===== config.mk =====
export PLATFORM = asap7
export DESIGN_NAME = pipe_sum
export DESIGN_NICKNAME = d
export VERILOG_FILES = /design/src/rtl/pipe_sum.sv
export SDC_FILE = /design/constraint.sdc
export NUM_CORES = 1
export LEC_CHECK = 0
export CAP_MARGIN = 20
export CORE_AREA = 0.5 0.5 16.8 17
export CORNER = BC
export CTS_BUF_LIST = BUFx2_ASAP7_75t_R
export DETAILED_ROUTE_END_ITERATION = 8
export DIE_AREA = 0 0 17.3 17.5
export DONT_BUFFER_PORTS = 1
export HOLD_SLACK_MARGIN = 6.0
export MAX_ROUTING_LAYER = M5
export PLACE_DENSITY = 0.67
export SYNTH_ARGS = -nofsm -noshare
export SYNTH_HDL_FRONTEND = slang
export SYNTH_SLANG_ARGS = --single-unit

===== constraint.sdc =====
# times in ps, capacitances in fF
create_clock -name clk -period 340 [get_ports clk]
set_input_delay 51 -clock clk [delete_from_list [all_inputs] [get_ports clk]]
set_output_delay 51 -clock clk [all_outputs]
set_load 0.5 [all_outputs]

===== src/rtl/pipe_sum.sv =====
// Pipelined add/subtract: operands are consumed one CHUNK-bit slice per stage,
// with the carry travelling alongside the data and valid/ready backpressure per stage.
module pipe_sum #(
    parameter int BUS_WIDTH = 32,
    parameter int STAGES    = 4
) (
    input  logic                 clk,
    input  logic                 arst,
    input  logic [BUS_WIDTH-1:0] sum_in1,
    input  logic [BUS_WIDTH-1:0] sum_in2,
    input  logic                 sum_in_sub,
    input  logic                 sum_in_en,
    output logic                 sum_in_ready,
    output logic [BUS_WIDTH-1:0] sum_out,
    output logic                 sum_out_en,
    input  logic                 sum_out_ready,
    output logic                 carry_bit_out,
    output logic                 overflow_out
);

    localparam int CHUNK = BUS_WIDTH / STAGES;
    localparam int LAST  = STAGES - 1;

    if (STAGES < 1 || STAGES > BUS_WIDTH || (BUS_WIDTH % STAGES) != 0) begin : g_bad_params
        $error("pipe_sum: STAGES must be in 1..BUS_WIDTH and divide BUS_WIDTH");
    end

    // Handshake: a stage moves data forward on a rising edge when its ready is 1.
    // ready_k = !valid_k || ready_{k+1}, and the last stage uses sum_out_ready,
    // so an empty slot anywhere lets everything upstream of it advance.
    logic [STAGES-1:0] rdy;

    for (genvar k = 0; k < STAGES; k++) begin : g_stage
        // Operand bits still to be summed when entering stage k (low slice is consumed here).
        localparam int REM = BUS_WIDTH - k * CHUNK;

        logic [REM-1:0]           a_src;
        logic [REM-1:0]           b_src;
        logic                     c_src;
        logic                     v_src;
        logic [CHUNK:0]           slice_sum;
        logic [(k+1)*CHUNK-1:0]   s_d;
        logic [(k+1)*CHUNK-1:0]   s_q;
        logic                     c_q;
        logic                     v_q;

        if (k == 0) begin : g_in
            assign a_src = sum_in1;
            assign b_src = sum_in_sub ? ~sum_in2 : sum_in2;
            assign c_src = sum_in_sub;
            assign v_src = sum_in_en;
            assign s_d   = slice_sum[CHUNK-1:0];
        end else begin : g_chain
            assign a_src = g_stage[k-1].g_ops.a_q;
            assign b_src = g_stage[k-1].g_ops.b_q;
            assign c_src = g_stage[k-1].c_q;
            assign v_src = g_stage[k-1].v_q;
            assign s_d   = {slice_sum[CHUNK-1:0], g_stage[k-1].s_q};
        end

        assign slice_sum = {1'b0, a_src[CHUNK-1:0]} + {1'b0, b_src[CHUNK-1:0]}
                         + {{CHUNK{1'b0}}, c_src};

        if (k == LAST) begin : g_rdy_last
            assign rdy[k] = !v_q || sum_out_ready;
        end else begin : g_rdy_mid
            assign rdy[k] = !v_q || rdy[k+1];
        end

        // Data only moves with a real transaction; bubbles leave the old contents in place.
        always_ff @(posedge clk or negedge arst) begin
            if (!arst) begin
                v_q <= 1'b0;
                c_q <= 1'b0;
                s_q <= '0;
            end else if (rdy[k]) begin
                v_q <= v_src;
                if (v_src) begin
                    c_q <= slice_sum[CHUNK];
                    s_q <= s_d;
                end
            end
        end

        if (k < LAST) begin : g_ops
            logic [REM-CHUNK-1:0] a_q;
            logic [REM-CHUNK-1:0] b_q;

            always_ff @(posedge clk) begin
                if (rdy[k] && v_src) begin
                    a_q <= a_src[REM-1:CHUNK];
                    b_q <= b_src[REM-1:CHUNK];
                end
            end
        end else begin : g_out
            logic ovf_d;
            logic ovf_q;

            // The top slice carries the operand MSBs, so overflow is decided here.
            assign ovf_d = (a_src[REM-1] == b_src[REM-1]) && (slice_sum[CHUNK-1] != a_src[REM-1]);

            always_ff @(posedge clk or negedge arst) begin
                if (!arst) begin
                    ovf_q <= 1'b0;
                end else if (rdy[k] && v_src) begin
                    ovf_q <= ovf_d;
                end
            end
        end
    end

    assign sum_in_ready  = rdy[0];
    assign sum_out_en    = g_stage[LAST].v_q;
    assign sum_out       = g_stage[LAST].s_q;
    assign carry_bit_out = g_stage[LAST].c_q;
    assign overflow_out  = g_stage[LAST].g_out.ovf_q;

endmodule


===== asap7_excerpts/config.mk =====
# From asap7/config.mk (excerpt)
# A value set with ?= is a default, which the design's own settings replace.
export DONT_USE_CELLS          = *x1p*_ASAP7* *xp*_ASAP7*
export DONT_USE_CELLS          += SDF* ICG*
export IO_PLACER_H             ?= M4
export IO_PLACER_V             ?= M5
export PLACE_DENSITY ?= 0.60
export MIN_ROUTING_LAYER       ?= M2
export MIN_CLK_ROUTING_LAYER   ?= M4
export MAX_ROUTING_LAYER       ?= M7

===== asap7_excerpts/tech.lef =====
# From asap7/lef/asap7_tech_1x_201209.lef (excerpt)
LAYER M2
  TYPE ROUTING ;
  DIRECTION HORIZONTAL ;
  WIDTH 0.018 ;
  PITCH 0.045 0.036 ;
END M2
LAYER M3
  TYPE ROUTING ;
  DIRECTION VERTICAL ;
  PITCH 0.036 ;
  WIDTH 0.018 ;
END M3
LAYER M4
  TYPE ROUTING ;
  DIRECTION HORIZONTAL ;
  PITCH 0.048 ;
  WIDTH 0.024 ;
END M4
LAYER M5
  TYPE ROUTING ;
  DIRECTION VERTICAL ;
  PITCH 0.048 ;
  WIDTH 0.024 ;
END M5
LAYER M6
  TYPE ROUTING ;
  DIRECTION HORIZONTAL ;
  PITCH 0.064 ;
  WIDTH 0.032 ;
END M6
LAYER M7
  TYPE ROUTING ;
  DIRECTION VERTICAL ;
  PITCH 0.064 ;
  WIDTH 0.032 ;
  TYPE ROUTING ;
  DIRECTION VERTICAL ;
END M7
# From asap7/lef/asap7sc7p5t_28_R_1x_220121a.lef (excerpt)
SITE asap7sc7p5t
  CLASS CORE ;
  SIZE 0.054 BY 0.270 ;
END asap7sc7p5t

===== asap7_excerpts/setRC.tcl =====
# From asap7/setRC.tcl (excerpt)
# kohm/um and fF/um, for estimates until the routed wires are extracted.
set_layer_rc -layer M2 -resistance 4.62311E-02 -capacitance 1.84542E-01
set_layer_rc -layer M3 -resistance 3.63251E-02 -capacitance 1.53955E-01
set_layer_rc -layer M4 -resistance 2.03083E-02 -capacitance 1.89434E-01
set_layer_rc -layer M5 -resistance 1.93005E-02 -capacitance 1.71593E-01
set_layer_rc -layer M6 -resistance 1.18619E-02 -capacitance 1.76146E-01
set_layer_rc -layer M7 -resistance 1.25311E-02 -capacitance 1.47030E-01
set_wire_rc -signal -resistance 3.23151E-02 -capacitance 1.73323E-01
set_wire_rc -clock -resistance 5.13971E-02 -capacitance 1.44549E-01

===== asap7_excerpts/cells.lib =====
/* Excerpt of the cell library that the flow read, with its values unchanged. It holds, for a
   selection of cell families, the type with the most total area after synthesis of run 1. Some
   cells of the worst setup path after synthesis of run 1 are included. Delay tables are given for
   some arcs of that path, cut to the rows and columns near its slews and loads. Of an arc's
   conditions, only those that set its delay on the path are kept. Units and nominal conditions, the
   same in each file, are given once. Everything else is left out. */
/* asap7/lib/NLDM/asap7sc7p5t_AO_RVT_FF_nldm_211120.lib.gz */
library (asap7sc7p5t_AO_RVT_FF_nldm_211120) {
  delay_model : table_lookup;
  capacitive_load_unit (1,ff);
  leakage_power_unit : "1pW";
  time_unit : "1ps";
  voltage_unit : "1V";
  nom_temperature : 0;
  nom_voltage : 0.77;
  operating_conditions (PVT_0P77V_0C) {
    process : 1;
    temperature : 0;
    voltage : 0.77;
  }
  lu_table_template (delay_template_7x7_x1) {
    variable_1 : input_net_transition;
    variable_2 : total_output_net_capacitance;
  }
  cell (AO21x1_ASAP7_75t_R) {
    area : 0.08748;
    pin (Y) {
      direction : output;
      function : "(A1 * A2) + (B)";
      timing () {
        related_pin : "A2";
        timing_sense : positive_unate;
        timing_type : combinational;
        cell_fall (delay_template_7x7_x1) {
          index_1 ("5, 10, 20");
          index_2 ("1.44, 2.88");
          values ( \
            "15.6911, 19.4653", \
            "17.0571, 20.8193", \
            "19.6835, 23.4778" \
          );
        }
      }
    }
    pin (A1) {
      direction : input;
      capacitance : 0.620008;
      rise_capacitance : 0.620008;
      fall_capacitance : 0.611597;
    }
    pin (A2) {
      direction : input;
      capacitance : 0.634173;
      rise_capacitance : 0.634173;
      fall_capacitance : 0.634001;
    }
    pin (B) {
      direction : input;
      capacitance : 0.634463;
      rise_capacitance : 0.626818;
      fall_capacitance : 0.634463;
    }
  }
  cell (AOI21x1_ASAP7_75t_R) {
    area : 0.11664;
    leakage_power () {
      value : 80.7926;
    }
    pin (Y) {
      direction : output;
      function : "(!A1 * !B) + (!A2 * !B)";
    }
    pin (A1) {
      direction : input;
      capacitance : 1.23979;
      rise_capacitance : 1.22328;
      fall_capacitance : 1.23979;
    }
    pin (A2) {
      direction : input;
      capacitance : 1.08977;
      rise_capacitance : 1.08884;
      fall_capacitance : 1.08977;
    }
    pin (B) {
      direction : input;
      capacitance : 1.24162;
      rise_capacitance : 1.24162;
      fall_capacitance : 1.23913;
    }
  }
}
/* asap7/lib/NLDM/asap7sc7p5t_INVBUF_RVT_FF_nldm_220122.lib.gz */
library (asap7sc7p5t_INVBUF_RVT_FF_nldm_211120) {
  lu_table_template (delay_template_7x7_x1) {
    variable_1 : input_net_transition;
    variable_2 : total_output_net_capacitance;
  }
  cell (BUFx6f_ASAP7_75t_R) {
    area : 0.1458;
    pin (Y) {
      direction : output;
      function : "A";
      timing () {
        related_pin : "A";
        timing_sense : positive_unate;
        timing_type : combinational;
        cell_fall (delay_template_7x7_x1) {
          index_1 ("5, 10");
          index_2 ("2.88, 5.76, 11.52");
          values ( \
            "11.6621, 13.293, 16.0337", \
            "13.3651, 14.9841, 17.745" \
          );
        }
      }
    }
    pin (A) {
      direction : input;
      capacitance : 1.33316;
      rise_capacitance : 1.33316;
      fall_capacitance : 1.32962;
    }
  }
}
/* asap7/lib/NLDM/asap7sc7p5t_OA_RVT_FF_nldm_211120.lib.gz */
library (asap7sc7p5t_OA_RVT_FF_nldm_211120) {
  lu_table_template (delay_template_7x7_x1) {
    variable_1 : input_net_transition;
    variable_2 : total_output_net_capacitance;
  }
  cell (OA21x2_ASAP7_75t_R) {
    area : 0.10206;
    leakage_power () {
      value : 118.393;
    }
    pin (Y) {
      direction : output;
      function : "(A1 * B) + (A2 * B)";
      timing () {
        related_pin : "A2";
        timing_sense : positive_unate;
        timing_type : combinational;
        cell_rise (delay_template_7x7_x1) {
          index_1 ("5, 10, 20");
          index_2 ("1.44, 2.88");
          values ( \
            "15.2143, 17.7537", \
            "16.5926, 19.1316", \
            "19.3188, 21.8512" \
          );
        }
      }
    }
    pin (A1) {
      direction : input;
      capacitance : 0.618357;
      rise_capacitance : 0.61012;
      fall_capacitance : 0.618357;
    }
    pin (A2) {
      direction : input;
      capacitance : 0.64849;
      rise_capacitance : 0.64849;
      fall_capacitance : 0.648421;
    }
    pin (B) {
      direction : input;
      capacitance : 0.636321;
      rise_capacitance : 0.636321;
      fall_capacitance : 0.629252;
    }
  }
}
/* asap7/lib/NLDM/asap7sc7p5t_SIMPLE_RVT_FF_nldm_211120.lib.gz */
library (asap7sc7p5t_SIMPLE_RVT_FF_nldm_250407) {
  lu_table_template (delay_template_7x7) {
    variable_1 : input_net_transition;
    variable_2 : total_output_net_capacitance;
  }
  cell (AND2x2_ASAP7_75t_R) {
    area : 0.08748;
    pin (Y) {
      direction : output;
      function : "(A * B)";
      timing () {
        related_pin : "B";
        timing_sense : positive_unate;
        timing_type : combinational;
        cell_fall (delay_template_7x7) {
          index_1 ("20, 40");
          index_2 ("1.44, 2.88");
          values ( \
            "18.7696, 20.9977", \
            "23.5796, 25.9486" \
          );
        }
      }
    }
    pin (A) {
      direction : input;
      capacitance : 0.565527;
      rise_capacitance : 0.565527;
      fall_capacitance : 0.554236;
    }
    pin (B) {
      direction : input;
      capacitance : 0.577011;
      rise_capacitance : 0.576139;
      fall_capacitance : 0.577011;
    }
  }
  cell (MAJx2_ASAP7_75t_R) {
    area : 0.13122;
    pin (Y) {
      direction : output;
      function : "(A * B) + (A * C) + (B * C)";
      timing () {
        related_pin : "C";
        timing_sense : positive_unate;
        timing_type : combinational;
        when : "(!A * B)";
        cell_fall (delay_template_7x7) {
          index_1 ("5, 10");
          index_2 ("1.44, 2.88, 5.76");
          values ( \
            "19.4787, 22.0238, 26.22", \
            "20.8327, 23.3755, 27.5774" \
          );
        }
      }
    }
    pin (A) {
      direction : input;
      capacitance : 0.660089;
      rise_capacitance : 0.660089;
      fall_capacitance : 0.659783;
    }
    pin (B) {
      direction : input;
      capacitance : 1.2507;
      rise_capacitance : 1.23965;
      fall_capacitance : 1.2507;
    }
    pin (C) {
      direction : input;
      capacitance : 1.07706;
      rise_capacitance : 1.07451;
      fall_capacitance : 1.07706;
    }
  }
  cell (NAND2x1_ASAP7_75t_R) {
    area : 0.08748;
    cell_leakage_power : 73.0228;
    leakage_power () {
      value : 73.0228;
    }
    pin (Y) {
      direction : output;
      function : "(!A) + (!B)";
    }
    pin (A) {
      direction : input;
      capacitance : 1.07898;
      rise_capacitance : 1.07898;
      fall_capacitance : 1.04531;
    }
    pin (B) {
      direction : input;
      capacitance : 1.08055;
      rise_capacitance : 1.07894;
      fall_capacitance : 1.08055;
    }
  }
  cell (OR3x1_ASAP7_75t_R) {
    area : 0.08748;
    pin (Y) {
      direction : output;
      function : "(A) + (B) + (C)";
      timing () {
        related_pin : "A";
        timing_sense : positive_unate;
        timing_type : combinational;
        cell_fall (delay_template_7x7) {
          index_1 ("5, 10");
          index_2 ("0.72, 1.44");
          values ( \
            "17.9991, 20.5635", \
            "19.2306, 21.7854" \
          );
        }
      }
    }
    pin (A) {
      direction : input;
      capacitance : 0.653695;
      rise_capacitance : 0.653695;
      fall_capacitance : 0.652467;
    }
    pin (B) {
      direction : input;
      capacitance : 0.613187;
      rise_capacitance : 0.60146;
      fall_capacitance : 0.613187;
    }
    pin (C) {
      direction : input;
      capacitance : 0.646268;
      rise_capacitance : 0.633163;
      fall_capacitance : 0.646268;
    }
  }
  cell (XOR2x2_ASAP7_75t_R) {
    area : 0.16038;
    cell_leakage_power : 157.72;
    leakage_power () {
      value : 157.72;
    }
    pin (Y) {
      direction : output;
      function : "(A * !B) + (!A * B)";
      timing () {
        related_pin : "A";
        timing_sense : non_unate;
        timing_type : combinational;
        cell_rise (delay_template_7x7) {
          index_1 ("10, 20, 40");
          index_2 ("1.44, 2.88");
          values ( \
            "24.9618, 27.5928", \
            "27.5547, 30.1879", \
            "31.3886, 34.001" \
          );
        }
      }
    }
    pin (A) {
      direction : input;
      capacitance : 0.995826;
      rise_capacitance : 0.918719;
      fall_capacitance : 0.995826;
    }
    pin (B) {
      direction : input;
      capacitance : 1.08174;
      rise_capacitance : 1.08174;
      fall_capacitance : 1.0752;
    }
  }
}
/* asap7/lib/NLDM/asap7sc7p5t_SEQ_RVT_FF_nldm_220123.lib */
library (asap7sc7p5t_SEQ_RVT_FF_nldm_220123) {
  cell (DFFASRHQNx1_ASAP7_75t_R) {
    area : 0.37908;
    leakage_power () {
      value : 190.671;
    }
    pin (QN) {
      direction : output;
      function : "IQN";
    }
    pin (CLK) {
      direction : input;
      capacitance : 0.503152;
      rise_capacitance : 0.503152;
      fall_capacitance : 0.502958;
    }
    pin (D) {
      direction : input;
      capacitance : 0.623429;
      rise_capacitance : 0.623429;
      fall_capacitance : 0.620511;
    }
    pin (RESETN) {
      direction : input;
      capacitance : 0.802909;
      rise_capacitance : 0.802909;
      fall_capacitance : 0.800303;
    }
    pin (SETN) {
      direction : input;
      capacitance : 1.16446;
      rise_capacitance : 1.16211;
      fall_capacitance : 1.16446;
    }
    ff (IQN,IQNN) {
      clear : "!SETN";
      clocked_on : "CLK";
      next_state : "!D";
      preset : "!RESETN";
    }
  }
}

## Word-level counts from Yosys, hierarchy flattened

Index checks and enable logic that the tools add are counted.

- Bits of input ports: 69
- Word-level logic and storage cells: 48
- Bits in registers: 185
- Output and inout bits: 36

- Equal/unequal tests: 2
- $add $sub $neg: 8
- Bitwise logic cells: 1
- Reductions and logical operators: 17
- Mux-type cells: 1

Operators with widths:

| operator | count |
|---|---|
| $add 8x8->9 | 4 |
| $add 9x1->9 | 4 |
| $mux 32 | 1 |
| $not 32->32 | 1 |
| $reduce_and 2->1 | 4 |
| $logic_and 1x1->1 | 5 |
| $logic_not 1->1 | 4 |
| $logic_or 1x1->1 | 4 |
| $eq 1x1->1 | 1 |
| $ne 1x1->1 | 1 |

## Depth between registers and ports, before layout

Gate-level depths: netlist of run 1.

- Depth after elaboration: 6
- Depth in mapped cells: 11
- Depth with buffers taken out: 11

## Least setup slack after synthesis of run 1

Ideal clock, no wire load.

- Path kind: input -> register
- Start: in sum_in_sub
- End: reg g_stage[0].s_q[6]
- Setup time: 14.7 ps
- Slack: 36.2 ps
- Stages: 11
- Data required time: 325.3 ps
- Buffers on the path: 3
- Arrival time: 289.1 ps
- Cells stage by stage: BUFx6f BUFx2 BUFx2 XOR2x2 FAx1 AND2x2 MAJx2 OR3x1 AO21x1 XOR2x2 OA21x2

- Longest elaborated chain between the ends: 3

RTL lines:

| element | RTL line | text |
|---|---|---|
| start, declared | 11 | `input logic sum_in_sub,` |
| $mux 32 | 49 | `assign b_src = sum_in_sub ? ~sum_in2 : sum_in2;` |
| $add 8x8->9 | 61 | `assign slice_sum = {1'b0, a_src[CHUNK-1:0]} + {1'b0, b_src[CHUNK-1:0]}` |
| $add 9x1->9 (*) | 62 | `+ {{CHUNK{1'b0}}, c_src};` |
| end signal, assigned | 75 | `s_q <= '0;` |
| end signal, assigned | 80 | `s_q <= s_d;` |
| end, declared | 43 | `logic [(k+1)*CHUNK-1:0] s_q;` |

Mark *: on every way between the ends. The rest lies on a longest branch, timed or not.
A chain may end at the register's enable or synchronous reset.

## Worst setup path after layout of run 1

- Start: reg g_stage[2].v_q
- End: reg g_stage[0].g_ops.a_q[19]

- Longest elaborated chain between the ends: 5

RTL lines:

| element | RTL line | text |
|---|---|---|
| start, declared | 45 | `logic v_q;` |
| start signal, assigned | 77 | `v_q <= v_src;` |
| $logic_not 1->1 | 67 | `assign rdy[k] = !v_q \|\| rdy[k+1];` |
| $logic_or 1x1->1 (3 in series) | 67 |  |
| net sum_in_ready | 13 | `output logic sum_in_ready,` |
| $logic_and 1x1->1 | 90 | `if (rdy[k] && v_src) begin` |
| end signal, assigned | 91 | `a_q <= a_src[REM-1:CHUNK];` |
| end, declared | 86 | `logic [REM-CHUNK-1:0] a_q;` |

The timed path passes the listed nets, and every way through them passes these cells.

## Use of the excerpt's cells after synthesis of run 1

Cells by type:

| cell | count | total area (um^2) |
|---|---|---|
| DFFASRHQNx1 | 89 | 33.738 |
| OA21x2 | 83 | 8.471 |
| AOI21x1 | 71 | 8.281 |
| XOR2x2 | 49 | 7.859 |
| NAND2x1 | 81 | 7.086 |
| AO21x1 | 46 | 4.024 |
| AND2x2 | 45 | 3.937 |
| MAJx2 | 28 | 3.674 |
| OR3x1 | 11 | 0.962 |
| BUFx6f | 2 | 0.292 |
| types not in the excerpt (26) | 371 | 52.765 |
| all cells | 876 | 131.089 |

## Worst setup path after synthesis of run 1, arc by arc

Ideal clock, no wire load.

- Path kind: input -> register
- Input arrival: 51.0 ps

Arc by arc:

| cell | timing arc | edges | slew at the input (ps) | fanout | load (fF) | arc delay (ps) | output arrival (ps) |
|---|---|---|---|---|---|---|---|
| BUFx6f | A to Y | fall to fall | 0.0 | 10 | 7.46 | 12.4 | 63.4 |
| BUFx2 | A to Y | fall to fall | 9.7 | 10 | 9.21 | 25.1 | 88.5 |
| BUFx2 | A to Y | fall to fall | 25.6 | 10 | 9.57 | 30.2 | 118.6 |
| XOR2x2 | A to Y | fall to rise | 26.7 | 1 | 2.24 | 30.3 | 148.9 |
| FAx1 | B to CON | rise to fall | 11.6 | 3 | 2.14 | 20.0 | 168.9 |
| AND2x2 | B to Y | fall to fall | 30.1 | 1 | 1.08 | 20.6 | 189.5 |
| MAJx2 | C to Y | fall to fall | 7.0 | 2 | 1.88 | 20.8 | 210.3 |
| OR3x1 | A to Y | fall to fall | 9.9 | 2 | 1.24 | 21.0 | 231.4 |
| AO21x1 | A2 to Y | fall to fall | 11.1 | 2 | 2.09 | 19.0 | 250.4 |
| XOR2x2 | A to Y | fall to rise | 13.6 | 1 | 0.65 | 24.4 | 274.9 |
| OA21x2 | A2 to Y | rise to rise | 6.7 | 1 | 0.62 | 14.2 | 289.1 |

- Arrival time: 289.1 ps
- Data required time: 325.3 ps
- Slack: 36.2 ps

==> results.cfg, run 1 <==
[yosys]
ys_async_sr_fraction_pct = 48.1
ys_ff_latch = 185
post-synth-top-count-cell = DFFHQNx1_ASAP7_75t_R
synth_area_leader_cell = DFFASRHQNx1_ASAP7_75t_R
post-synth-top-area-fraction_pct = 25.7
syn-instance-count = 876
synth_compound_area_share_pct = 18.6
distinct_cell_type_count_of_the_synthesized_netlist = 36
netlist_top_cells_count = DFFHQNx1_ASAP7_75t_R (96), DFFASRHQNx1_ASAP7_75t_R (89), OA21x2_ASAP7_75t_R (83), NAND2x1_ASAP7_75t_R (81), AOI21x1_ASAP7_75t_R (71)
synth.avg_cell_area_um2 = 0.150
synthesized_area_fraction_occupied_by_xor_and_xnor_cells_pct = 9.55
synthSimpleGateAreaFrac_pct = 15.4
seq_area_frac_synth_pct = 47.1
yosys_most_used_dff = DFFHQNx1_ASAP7_75t_R
synthesis.area_um2 = 131
dominant_combinational_cell_family_by_area_after_synthesis = compound AO/OA/AOI/OAI gates
synth_adder_area_share_pct = 3.89
synth_top_cells_by_area = DFFASRHQNx1_ASAP7_75t_R (26%), DFFHQNx1_ASAP7_75t_R (21%), OA21x2_ASAP7_75t_R (6.5%), AOI21x1_ASAP7_75t_R (6.3%), XOR2x2_ASAP7_75t_R (6.0%)
yosys_warnings = 1

[floorplan]
initial_core_util_pct = 49.8
core_area_um2 = 263
pin_count = 105
floorplan.die.height_um = 17.5
std_cell_rows = 60
die_area_um2 = 303
floorplan.die.width_um = 17.3

[setup_path]
most_prevalent_standard_cell_on_the_critical_path = OR3x1_ASAP7_75t_R
timing.critical_path.cells = OR3x1, OR3x1, AND2x4, NOR2x1, AO21x1, BUFx2
r2r-end = g_stage[0].g_ops.a_q[19]$_DFFE_PP_
worst-path-max-fanout = 55
crit_path_end_kind = register
cp_slowest_stage_delay_ps = 61
worstSetupStartpointType = register
worst-endpoint-arrival_ps = 348
slowest_stage = DFFASRHQNx1_ASAP7_75t_R
rr_startpoint = g_stage[2].v_q$_DFFE_PN0P_
r2r_slack_ps = 48
worstRegToRegCells = 6
timing_worst_setup_path_type = reg2reg
worstPathRequired_ps = 396

[sta]
final_max_slew_viol_count = 0
final-setup-viol-count = 0
final_report_hold_violation_count = 0
fin_crit_sh_pct = 85.8
fmax_mhz = 3430
worst_slew_margin_rel_pct = 49.1
finalSetupTns_ps = 0
final.hold.worst_slack_ps = 14.1
final.setup_skew_ps = 6.75
grt_setup_unrepaired = false
max_slew.worst_pin.slew_ps = 163
final.min_clock_period_ps = 292

[routing]
drt_iter0_drc = 189
drt.antenna.violating_nets = 0
num_vias = 7786
drc_errors = 0
drt_pre_antenna_iters = 3
route.detailed.vias_per_inst = 6.49
drt-wirelength-per-cell_um = 1.69
postRouteWirelength_um = 2030

[placed_design]
final_weighted_congestion_in_routability_driven_placement = 0.574
portBuffers = 0
hpwl_um = 1420

[cts]
ctsHtreeMaxLevel = 4
max-clock-path-buffers = 2
cts-hold-fix-buffers = 112
clk_pin_slew_worst_paths_ps = 37
cts_tree = built
cts_post_setup_buffers_inserted = 0
root_buffer = BUFx2_ASAP7_75t_R
cts.sinks = 185
cts_inserted_buffers = 17
worstSkewPairLatency_ps = 64

[final_layout]
n_fill_cell = 1371
drive_above_1_share_pct = 39.2
diodes = 0
areaGrowthSynthToFinish_pct = 12.9
design.final.nets = 1143

[job]
maxCapViolCount = 0

[pwr]
p_per_area_mw_per_mm2 = 19900
power.static_leakage_nw = 83.3
vdd_ir_drop_max_mv = 6.71

[grt]
via_count_of_the_first_global_routing_pass = 7126
grt_max_degree = 82
groute.usage.overall_pct = 10.8
globalRoute.totalOverflow = 0
first_pass_grt_wire_length_um = 3350

[outcome]
outcome = completed

[worst_hold_path]
hp-class = in2async
[metal layers]
| layer | global-route usage, % | vias up | share of wire, % | wire length (um) |
|---|---|---|---|---|
| M7 | - | - | 0 | 0 |
| M6 | - | 0 | 0 | 0 |
| M5 | 1.95 | 0 | 2.4 | 49 |
| M4 | 2.25 | 64 | 5.8 | 117 |
| M3 | 15.1 | 274 | 45 | 920 |
| M2 | 22.0 | 4313 | 46 | 944 |
| M1 | - | 3135 | - | - |
[report_power, final]
| group | switching [mW] | internal [mW] |
|---|---|---|
| Clock | 0.317 | 0.107 |
| Sequential | 0.222 | 1.21 |
| Combinational | 0.451 | 0.628 |
[per-stage QoR]
step / total power [mW] / cell area [um^2] / setup slack [ps] / utilization (%) / std cells
after global routing: 3.04 / 148 / 45.2 / 56.2 / 1200
after floorplan: 2.42 / 135 / 36.2 / - / 964
after CTS: 2.95 / 147 / 60.9 / 55.7 / 1184
after detailed placement: 2.49 / 135 / 68.4 / 51.4 / 1040
after global placement: 2.48 / 135 / 69.7 / 51.4 / 1040
final: 2.94 / 148 / 48.2 / 56.2 / 1200
[cell type report]
type                    instances  area [um^2]  area share (%)
tie cells                      89         3.89            2.63
inverters                      71         3.12            2.11
multi-input cells             568         62.2            42.1
well taps                     120         3.50            2.36
repair buffers                135         10.2            6.91
clock buffers                  17         1.24           0.838
flip-flops and latches        185         61.7            41.7
clock inverters                15         2.03            1.37
[worst max-delay path by stage]
stage | slack (ps) | from | endpoint | depth (start not counted)
after floorplan | 36 | sum_in_sub | g_stage[0].s_q[6]$_DFFE_PN0P_ | 11
after global placement | 70 | g_stage[2].v_q$_DFFE_PN0P_ | g_stage[0].g_ops.b_q[18]$_DFFE_PP_ | 5
after detailed placement | 68 | g_stage[2].v_q$_DFFE_PN0P_ | g_stage[0].g_ops.b_q[18]$_DFFE_PP_ | 5
after CTS | 61 | g_stage[2].c_q$_DFFE_PN0P_ | carry_bit_out$_DFFE_PN0P_ | 11
after global routing | 45 | g_stage[2].v_q$_DFFE_PN0P_ | g_stage[0].g_ops.a_q[19]$_DFFE_PP_ | 6
final | 48 | g_stage[2].v_q$_DFFE_PN0P_ | g_stage[0].g_ops.a_q[19]$_DFFE_PP_ | 6
[logic make-up after synthesis]
kind of cell / Yosys count
simple gates: 228
compound gates: 227
flops: 185
buf+inv: 122
xor+xnor: 78
fa+ha+maj: 35
other cells: 1
[layout by cell type (no fill, tap or decap), types with 4 or more instances in the layout]
cell type                Yosys  routed
INVx1_ASAP7_75t_R           70      72
BUFx3_ASAP7_75t_R            5       4
OAI21x1_ASAP7_75t_R          5       5
OA21x2_ASAP7_75t_R          83      83
XOR2x2_ASAP7_75t_R          49      49
OR2x2_ASAP7_75t_R            8       8
NAND2x1_ASAP7_75t_R         81      81
INVx4_ASAP7_75t_R            0       5
TIEHIx1_ASAP7_75t_R          1      89
BUFx2_ASAP7_75t_R           42     144
XNOR2x2_ASAP7_75t_R         28      28
AO21x1_ASAP7_75t_R          46      46
AND2x2_ASAP7_75t_R          45      45
DFFASRHQNx1_ASAP7_75t_R     89      89
NOR2x1_ASAP7_75t_R          38      37
AO221x1_ASAP7_75t_R          5       5
OR3x1_ASAP7_75t_R           11      11
FAx1_ASAP7_75t_R             7       7
MAJx2_ASAP7_75t_R           28      28
AOI21x1_ASAP7_75t_R         71      71
OA211x2_ASAP7_75t_R         10      10
AND3x1_ASAP7_75t_R          39      39
DFFHQNx1_ASAP7_75t_R        96      96
[flip-flops by register name (all words and copies together) (netlist names)]
register           count
g_stage.c_q            3
g_stage.s_q           48
overflow_out           1
g_stage.g_ops.a_q     48
g_stage.v_q            3
sum_out_en             1
sum_out               32
g_stage.g_ops.b_q     48
carry_bit_out          1
[critical path: cells and delay by family (launching register included)]
kind,cells,cell delay [ps]
flops,1,61
compound gates,1,15
simple gates,4,151
buf+inv,1,14
Power figures use the tool's default switching activity.
==> run 2, diff against run 1 <==
--- a/config.mk
+++ b/config.mk
@@ -14,7 +14,7 @@
 export DONT_BUFFER_PORTS = 1
 export HOLD_SLACK_MARGIN = 6.0
 export MAX_ROUTING_LAYER = M5
-export PLACE_DENSITY = 0.67
+export PLACE_DENSITY = 0.79
 export SYNTH_ARGS = -nofsm -noshare
 export SYNTH_HDL_FRONTEND = slang
 export SYNTH_SLANG_ARGS = --single-unit
==> constraint.sdc (replaced) <==
# times in ps, capacitances in fF
create_clock -name clk -period 340 [get_ports clk]
set_input_delay 51 -clock clk [delete_from_list [all_inputs] [get_ports clk]]
set_output_delay 51 -clock clk [all_outputs]
set_load 1 [all_outputs]
==> run 2 against run 1 <==
Compared with the run above:
- routed wire length shrank 1.1%
- final area grew 0.33%
- sequential share of layout area shrank 0.14 points
- sequential cell count unchanged
- global-route usage fell by 0.11 points
- critical endpoint is now carry_bit_out$_DFFE_PN0P_
- largest power group unchanged
==> results.cfg, run 2 (same netlist as run 1, synthesis figures left out) <==
[cts]
worstSkewPairLatency_ps = 65
ctsHtreeMaxLevel = 4
cts-hold-fix-buffers = 117
cts_post_setup_buffers_inserted = 0
cts_inserted_buffers = 17
cts_tree = built
cts.sinks = 185
root_buffer = BUFx2_ASAP7_75t_R
max-clock-path-buffers = 2
clk_pin_slew_worst_paths_ps = 37

[sta]
max_slew.worst_pin.slew_ps = 182
final-setup-viol-count = 0
final.setup_skew_ps = 6.94
fmax_mhz = 3590
fin_crit_sh_pct = 81.9
grt_setup_unrepaired = false
worst_slew_margin_rel_pct = 43.1
final_report_hold_violation_count = 0
final_max_slew_viol_count = 0
final.hold.worst_slack_ps = 11.6
finalSetupTns_ps = 0
final.min_clock_period_ps = 278

[routing]
drt.antenna.violating_nets = 0
route.detailed.vias_per_inst = 6.46
drt-wirelength-per-cell_um = 1.67
num_vias = 7780
drt_iter0_drc = 218
postRouteWirelength_um = 2010
drt_pre_antenna_iters = 5
drc_errors = 0

[final_layout]
layout_commonest_cell = BUFx2_ASAP7_75t_R
drive_above_1_share_pct = 39.6
areaGrowthSynthToFinish_pct = 13.2
final_design_area_no_fill_um2 = 148
diodes = 0
reg_top3 = g_stage.g_ops.a_q x48, g_stage.g_ops.b_q x48, g_stage.s_q x48
finish.utilization_pct = 56.4
layout_common_cells = BUFx2_ASAP7_75t_R (146), DFFHQNx1_ASAP7_75t_R (96), DFFASRHQNx1_ASAP7_75t_R (89), TIEHIx1_ASAP7_75t_R (89), OA21x2_ASAP7_75t_R (83)
design.final.nets = 1148

[grt]
globalRoute.totalOverflow = 0
grt_max_degree = 80
via_count_of_the_first_global_routing_pass = 7092
first_pass_grt_wire_length_um = 3320
groute.usage.overall_pct = 10.7

[pwr]
switchingPower_mw = 1.00
p_per_area_mw_per_mm2 = 19900
vdd_ir_drop_max_mv = 6.03
power.switching_fraction_pct = 34.0
share_seq_of_total_power_pct = 48.6
p_int_mw = 1.95
power.static_leakage_nw = 83.6
comb_power_share_pct = 37.2
pwr-share-clk_pct = 14.1

[setup_path]
worst-path-max-fanout = 2
crit_path_end_kind = register
worstPathRequired_ps = 388
timing_worst_setup_path_type = reg2reg
r2r_slack_ps = 62
worstSetupStartpointType = register
worst-endpoint-arrival_ps = 326

[outcome]
outcome = completed

[placed_design]
final_weighted_congestion_in_routability_driven_placement = 0.569
portBuffers = 0
hpwl_um = 1450
post_dp_cell_area_um2 = 136

[floorplan]
floorplan.die.width_um = 17.3
floorplan.die.height_um = 17.5
core_area_um2 = 263
die_area_um2 = 303
pin_count = 105
initial_core_util_pct = 49.8
std_cell_rows = 60

[job]
maxCapViolCount = 0

[worst_hold_path]
hp-class = in2reg
## run 2: metal layers
metal / routed length [um] / share of wire, % / up-vias / track usage [%]
M1: - / - / 3143 / -
M7: 0 / 0 / - / -
M6: 0 / 0 / 0 / -
M5: 52 / 2.6 / 0 / 2.09
M2: 881 / 44 / 4251 / 21.1
M4: 139 / 6.9 / 61 / 2.43
M3: 936 / 47 / 325 / 15.2
## run 2: per-stage QoR
| stage | std cells | setup WS (ps) | power (mW) |
|---|---|---|---|
| 3_3_place_gp | 1043 | 74.3 | 2.49 |
| 4_1_cts | 1192 | 62.0 | 2.96 |
| 2_1_floorplan | 964 | 36.2 | 2.43 |
| 3_5_place_dp | 1043 | 71.1 | 2.51 |
| 5_1_grt | 1205 | 55.7 | 3.05 |
| 6_report | 1205 | 61.7 | 2.95 |
## run 2: layout make-up
| type | instances | area, um^2 |
|---|---|---|
| inverter | 71 | 3.12 |
| tap | 120 | 3.50 |
| sequential | 185 | 61.7 |
| clock inverter | 15 | 2.04 |
| clock buffer | 17 | 1.24 |
| fill | 1282 | 115 |
| multi-input combinational | 568 | 62.2 |
| tie | 89 | 3.89 |
| timing repair buffer | 140 | 10.7 |
## run 2: path summary, 6_finish.rpt
path,startpoint,endpoint,depth (start not counted)
setup / recovery,g_stage[2].c_q$_DFFE_PN0P_,carry_bit_out$_DFFE_PN0P_,11
hold / removal,sum_in1[30],g_stage[0].g_ops.a_q[22]$_DFFE_PP_,3
setup reg to reg,g_stage[2].c_q$_DFFE_PN0P_,carry_bit_out$_DFFE_PN0P_,11
hold reg to reg,g_stage[1].g_ops.a_q[14]$_DFFE_PP_,g_stage[1].g_ops.a_q[14]$_DFFE_PP_,1
max in group asynchronous,arst,g_stage[2].s_q[19]$_DFFE_PN0P_,3
min in group asynchronous,arst,g_stage[1].s_q[11]$_DFFE_PN0P_,3
## run 2: critical path, stage by stage (launching register included)
cell,delay [ps]
DFFASRHQNx1_ASAP7_75t_R,49
INVx1_ASAP7_75t_R,13
FAx1_ASAP7_75t_R,19
INVx1_ASAP7_75t_R,14
FAx1_ASAP7_75t_R,21
MAJx2_ASAP7_75t_R,25
MAJx2_ASAP7_75t_R,22
MAJx2_ASAP7_75t_R,21
MAJx2_ASAP7_75t_R,22
MAJx2_ASAP7_75t_R,20
OA211x2_ASAP7_75t_R,26
AOI211x1_ASAP7_75t_R,10
## run 2: power groups by stage
stage	clock [mW]	combinational [mW]	sequential [mW]
2_1_floorplan	0	1.01	1.43
3_3_place_gp	0	1.03	1.46
3_5_place_dp	0	1.05	1.46
4_1_cts	0.422	1.10	1.44
5_1_grt	0.444	1.15	1.45
6_report	0.417	1.10	1.43
==> run 3, diff against run 2 <==
--- a/config.mk
+++ b/config.mk
@@ -14,7 +14,7 @@
 export DONT_BUFFER_PORTS = 1
 export HOLD_SLACK_MARGIN = 6.0
 export MAX_ROUTING_LAYER = M5
-export PLACE_DENSITY = 0.79
+export PLACE_DENSITY = 0.82
 export SYNTH_ARGS = -nofsm -noshare
 export SYNTH_HDL_FRONTEND = slang
 export SYNTH_SLANG_ARGS = --single-unit
==> constraint.sdc (replaced) <==
# times in ps, capacitances in fF
create_clock -name clk -period 254 [get_ports clk]
set_input_delay 38.1 -clock clk [delete_from_list [all_inputs] [get_ports clk]]
set_output_delay 38.1 -clock clk [all_outputs]
set_load 1 [all_outputs]
==> run 3 against run 2 <==
Compared with the run above:
- the run now ends with setup timing unresolved
- critical path depth unchanged
- sequential cell count unchanged
- combinational power up 44%
- utilization up 2.3 points
- sequential share of layout area down 1.6 points
- sequential power up 35%
- hold slack better by 0.76 ps
- first-iteration DRC count down 22%
- worst setup slack worse by 78 ps
- largest power group unchanged
==> results.cfg, run 3 (same netlist as run 1, synthesis figures left out) <==
[routing]
drt_pre_antenna_iters = 4
drc_errors = 0
drt-wirelength-per-cell_um = 1.71
route.detailed.vias_per_inst = 6.40
drt_iter0_drc = 169
top_signal_layer_used = M5
total_m4_wirelength_after_detailed_routing_um = 140
m2Wirelength_um = 918
postRouteWirelength_um = 2200
num_vias = 8221
drt.antenna.violating_nets = 0
wl_m3_um = 1090

[job]
maxCapViolCount = 0

[setup_path]
worstSetupStartpointType = register
timing_worst_setup_path_type = reg2reg
worst-endpoint-arrival_ps = 321
worst-path-max-fanout = 2
crit_path_end_kind = register
worstPathRequired_ps = 304

[pwr]
power.switching_fraction_pct = 33.7
fin_total_pwr_mw = 4.05
p_per_area_mw_per_mm2 = 26200
share_seq_of_total_power_pct = 47.6
vdd_ir_drop_max_mv = 8.64
comb_power_share_pct = 39.0
switchingPower_mw = 1.36
pwr-share-clk_pct = 13.4
p_int_mw = 2.68
power.static_leakage_nw = 88.0

[cts]
clk_pin_slew_worst_paths_ps = 37
cts_inserted_buffers = 17
worstSkewPairLatency_ps = 65
cts.sinks = 185
cts_tree = built
max-clock-path-buffers = 2
ctsHtreeMaxLevel = 4
root_buffer = BUFx2_ASAP7_75t_R

[sta]
final_report_hold_violation_count = 0
fin_crit_sh_pct = 107
max_slew.worst_pin.slew_ps = 238
final.setup_skew_ps = 6.08
grt_setup_unrepaired = true
final.hold.worst_slack_ps = 12.4
final-setup-viol-count = 4
fmax_mhz = 3690
layout_setup_ws_ps = -16.7
final_max_slew_viol_count = 0
worst_slew_margin_rel_pct = 25.6
final.min_clock_period_ps = 271

[floorplan]
initial_core_util_pct = 49.8
core_area_um2 = 263
die_area_um2 = 303
std_cell_rows = 60
floorplan.die.width_um = 17.3
pin_count = 105
floorplan.die.height_um = 17.5

[final_layout]
drive_above_1_share_pct = 43.8
layout.area.seq_um2 = 61.7
diodes = 0
layout_common_cells = BUFx2_ASAP7_75t_R (204), DFFHQNx1_ASAP7_75t_R (96), DFFASRHQNx1_ASAP7_75t_R (89), TIEHIx1_ASAP7_75t_R (89), OA21x2_ASAP7_75t_R (83)
areaGrowthSynthToFinish_pct = 17.8
multi_input_area_um2 = 62.2
final_design_area_no_fill_um2 = 154
reg_top3 = g_stage.g_ops.a_q x48, g_stage.g_ops.b_q x48, g_stage.s_q x48
layout_commonest_cell = BUFx2_ASAP7_75t_R
design.final.nets = 1228
n_fill_cell = 1231

[outcome]
outcome = finished with violations
violations_in_the_final_reports = setup timing

[grt]
via_count_of_the_first_global_routing_pass = 7756
globalRoute.totalOverflow = 0
groute.usage.overall_pct = 11.8
grt_max_degree = 90
first_pass_grt_wire_length_um = 3670

[placed_design]
hpwl_um = 1480
post_dp_cell_area_um2 = 137
portBuffers = 0
final_weighted_congestion_in_routability_driven_placement = 0.578
dpl_worst_slack_ps = -9.99

[worst_hold_path]
hp-class = in2reg
==> run 3: layout make-up <==
cell class                      count  share of cell area (%)
Tap cell                          120                    2.27
Timing Repair Buffer              220                    11.1
Multi-Input combinational cell    568                    40.3
Sequential cell                   185                    40.0
Tie cell                           89                    2.52
Clock inverter                     14                   0.926
Inverter                           71                    2.04
Clock buffer                       18                   0.850
==> run 3: repair_timing <==
| item | 4_1_cts | 5_1_grt |
|---|---|---|
| endpoints found under the hold margin | 149 | 16 |
| endpoints found under the setup margin | 6 | 6 |
| hold buffers | 178 | 10 |
| pin swaps | 6 | 4 |
| setup buffers | 6 | 4 |
==> run 3: through the flow <==
step,utilization [%],setup TNS [ps],instances
after global placement,52.0,-6.18,1055
after CTS,58.2,-24.4,1271
after global routing,58.6,-66.7,1285
after detailed placement,52.0,-11.3,1055
final,58.6,-37.1,1285
after floorplan,-,-14.8,964
==> run 3: power groups by stage <==
stage                     logic, mW  clock network (mW)  registers (mW)
after floorplan                1.35                   0            1.91
after global placement         1.41                   0            1.96
after detailed placement       1.43                   0            1.96
after CTS                      1.56               0.543            1.92
after global routing           1.66               0.573            1.95
final                          1.58               0.541            1.93
==> run 3: worst paths after layout <==
kind	startpoint	end	slack, ps	depth (start not counted)
setup reg to reg	g_stage[2].c_q$_DFFE_PN0P_	carry_bit_out$_DFFE_PN0P_	-17	11
hold / removal	sum_in1[3]	g_stage[0].s_q[4]$_DFFE_PN0P_	12	5
hold reg to reg	g_stage[1].g_ops.a_q[14]$_DFFE_PP_	g_stage[1].g_ops.a_q[14]$_DFFE_PP_	38	1
max in group asynchronous	arst	sum_out[19]$_DFFE_PN0P_	151	5
min in group asynchronous	arst	g_stage[0].c_q$_DFFE_PN0P_	20	5
setup / recovery	g_stage[2].c_q$_DFFE_PN0P_	carry_bit_out$_DFFE_PN0P_	-17	11
==> run 3: critical path, cell delays in order (launching register included) <==
cell and delay [ps]:
DFFASRHQNx1_ASAP7_75t_R 49, INVx1_ASAP7_75t_R 12, FAx1_ASAP7_75t_R 17, INVx1_ASAP7_75t_R 14, FAx1_ASAP7_75t_R 20, MAJx2_ASAP7_75t_R 25, MAJx2_ASAP7_75t_R 21, MAJx2_ASAP7_75t_R 21
MAJx2_ASAP7_75t_R 22, MAJx2_ASAP7_75t_R 19, OA211x2_ASAP7_75t_R 26, AOI211x1_ASAP7_75t_R 11
==> run 3: layer usage <==
| metal | track usage (%) | vias to the layer above |
|---|---|---|
| M6 | - | 0 |
| M3 | 17.9 | 349 |
| M4 | 2.44 | 62 |
| M2 | 22.1 | 4507 |
| M1 | - | 3303 |
| M7 | - | - |
| M5 | 2.09 | 0 |
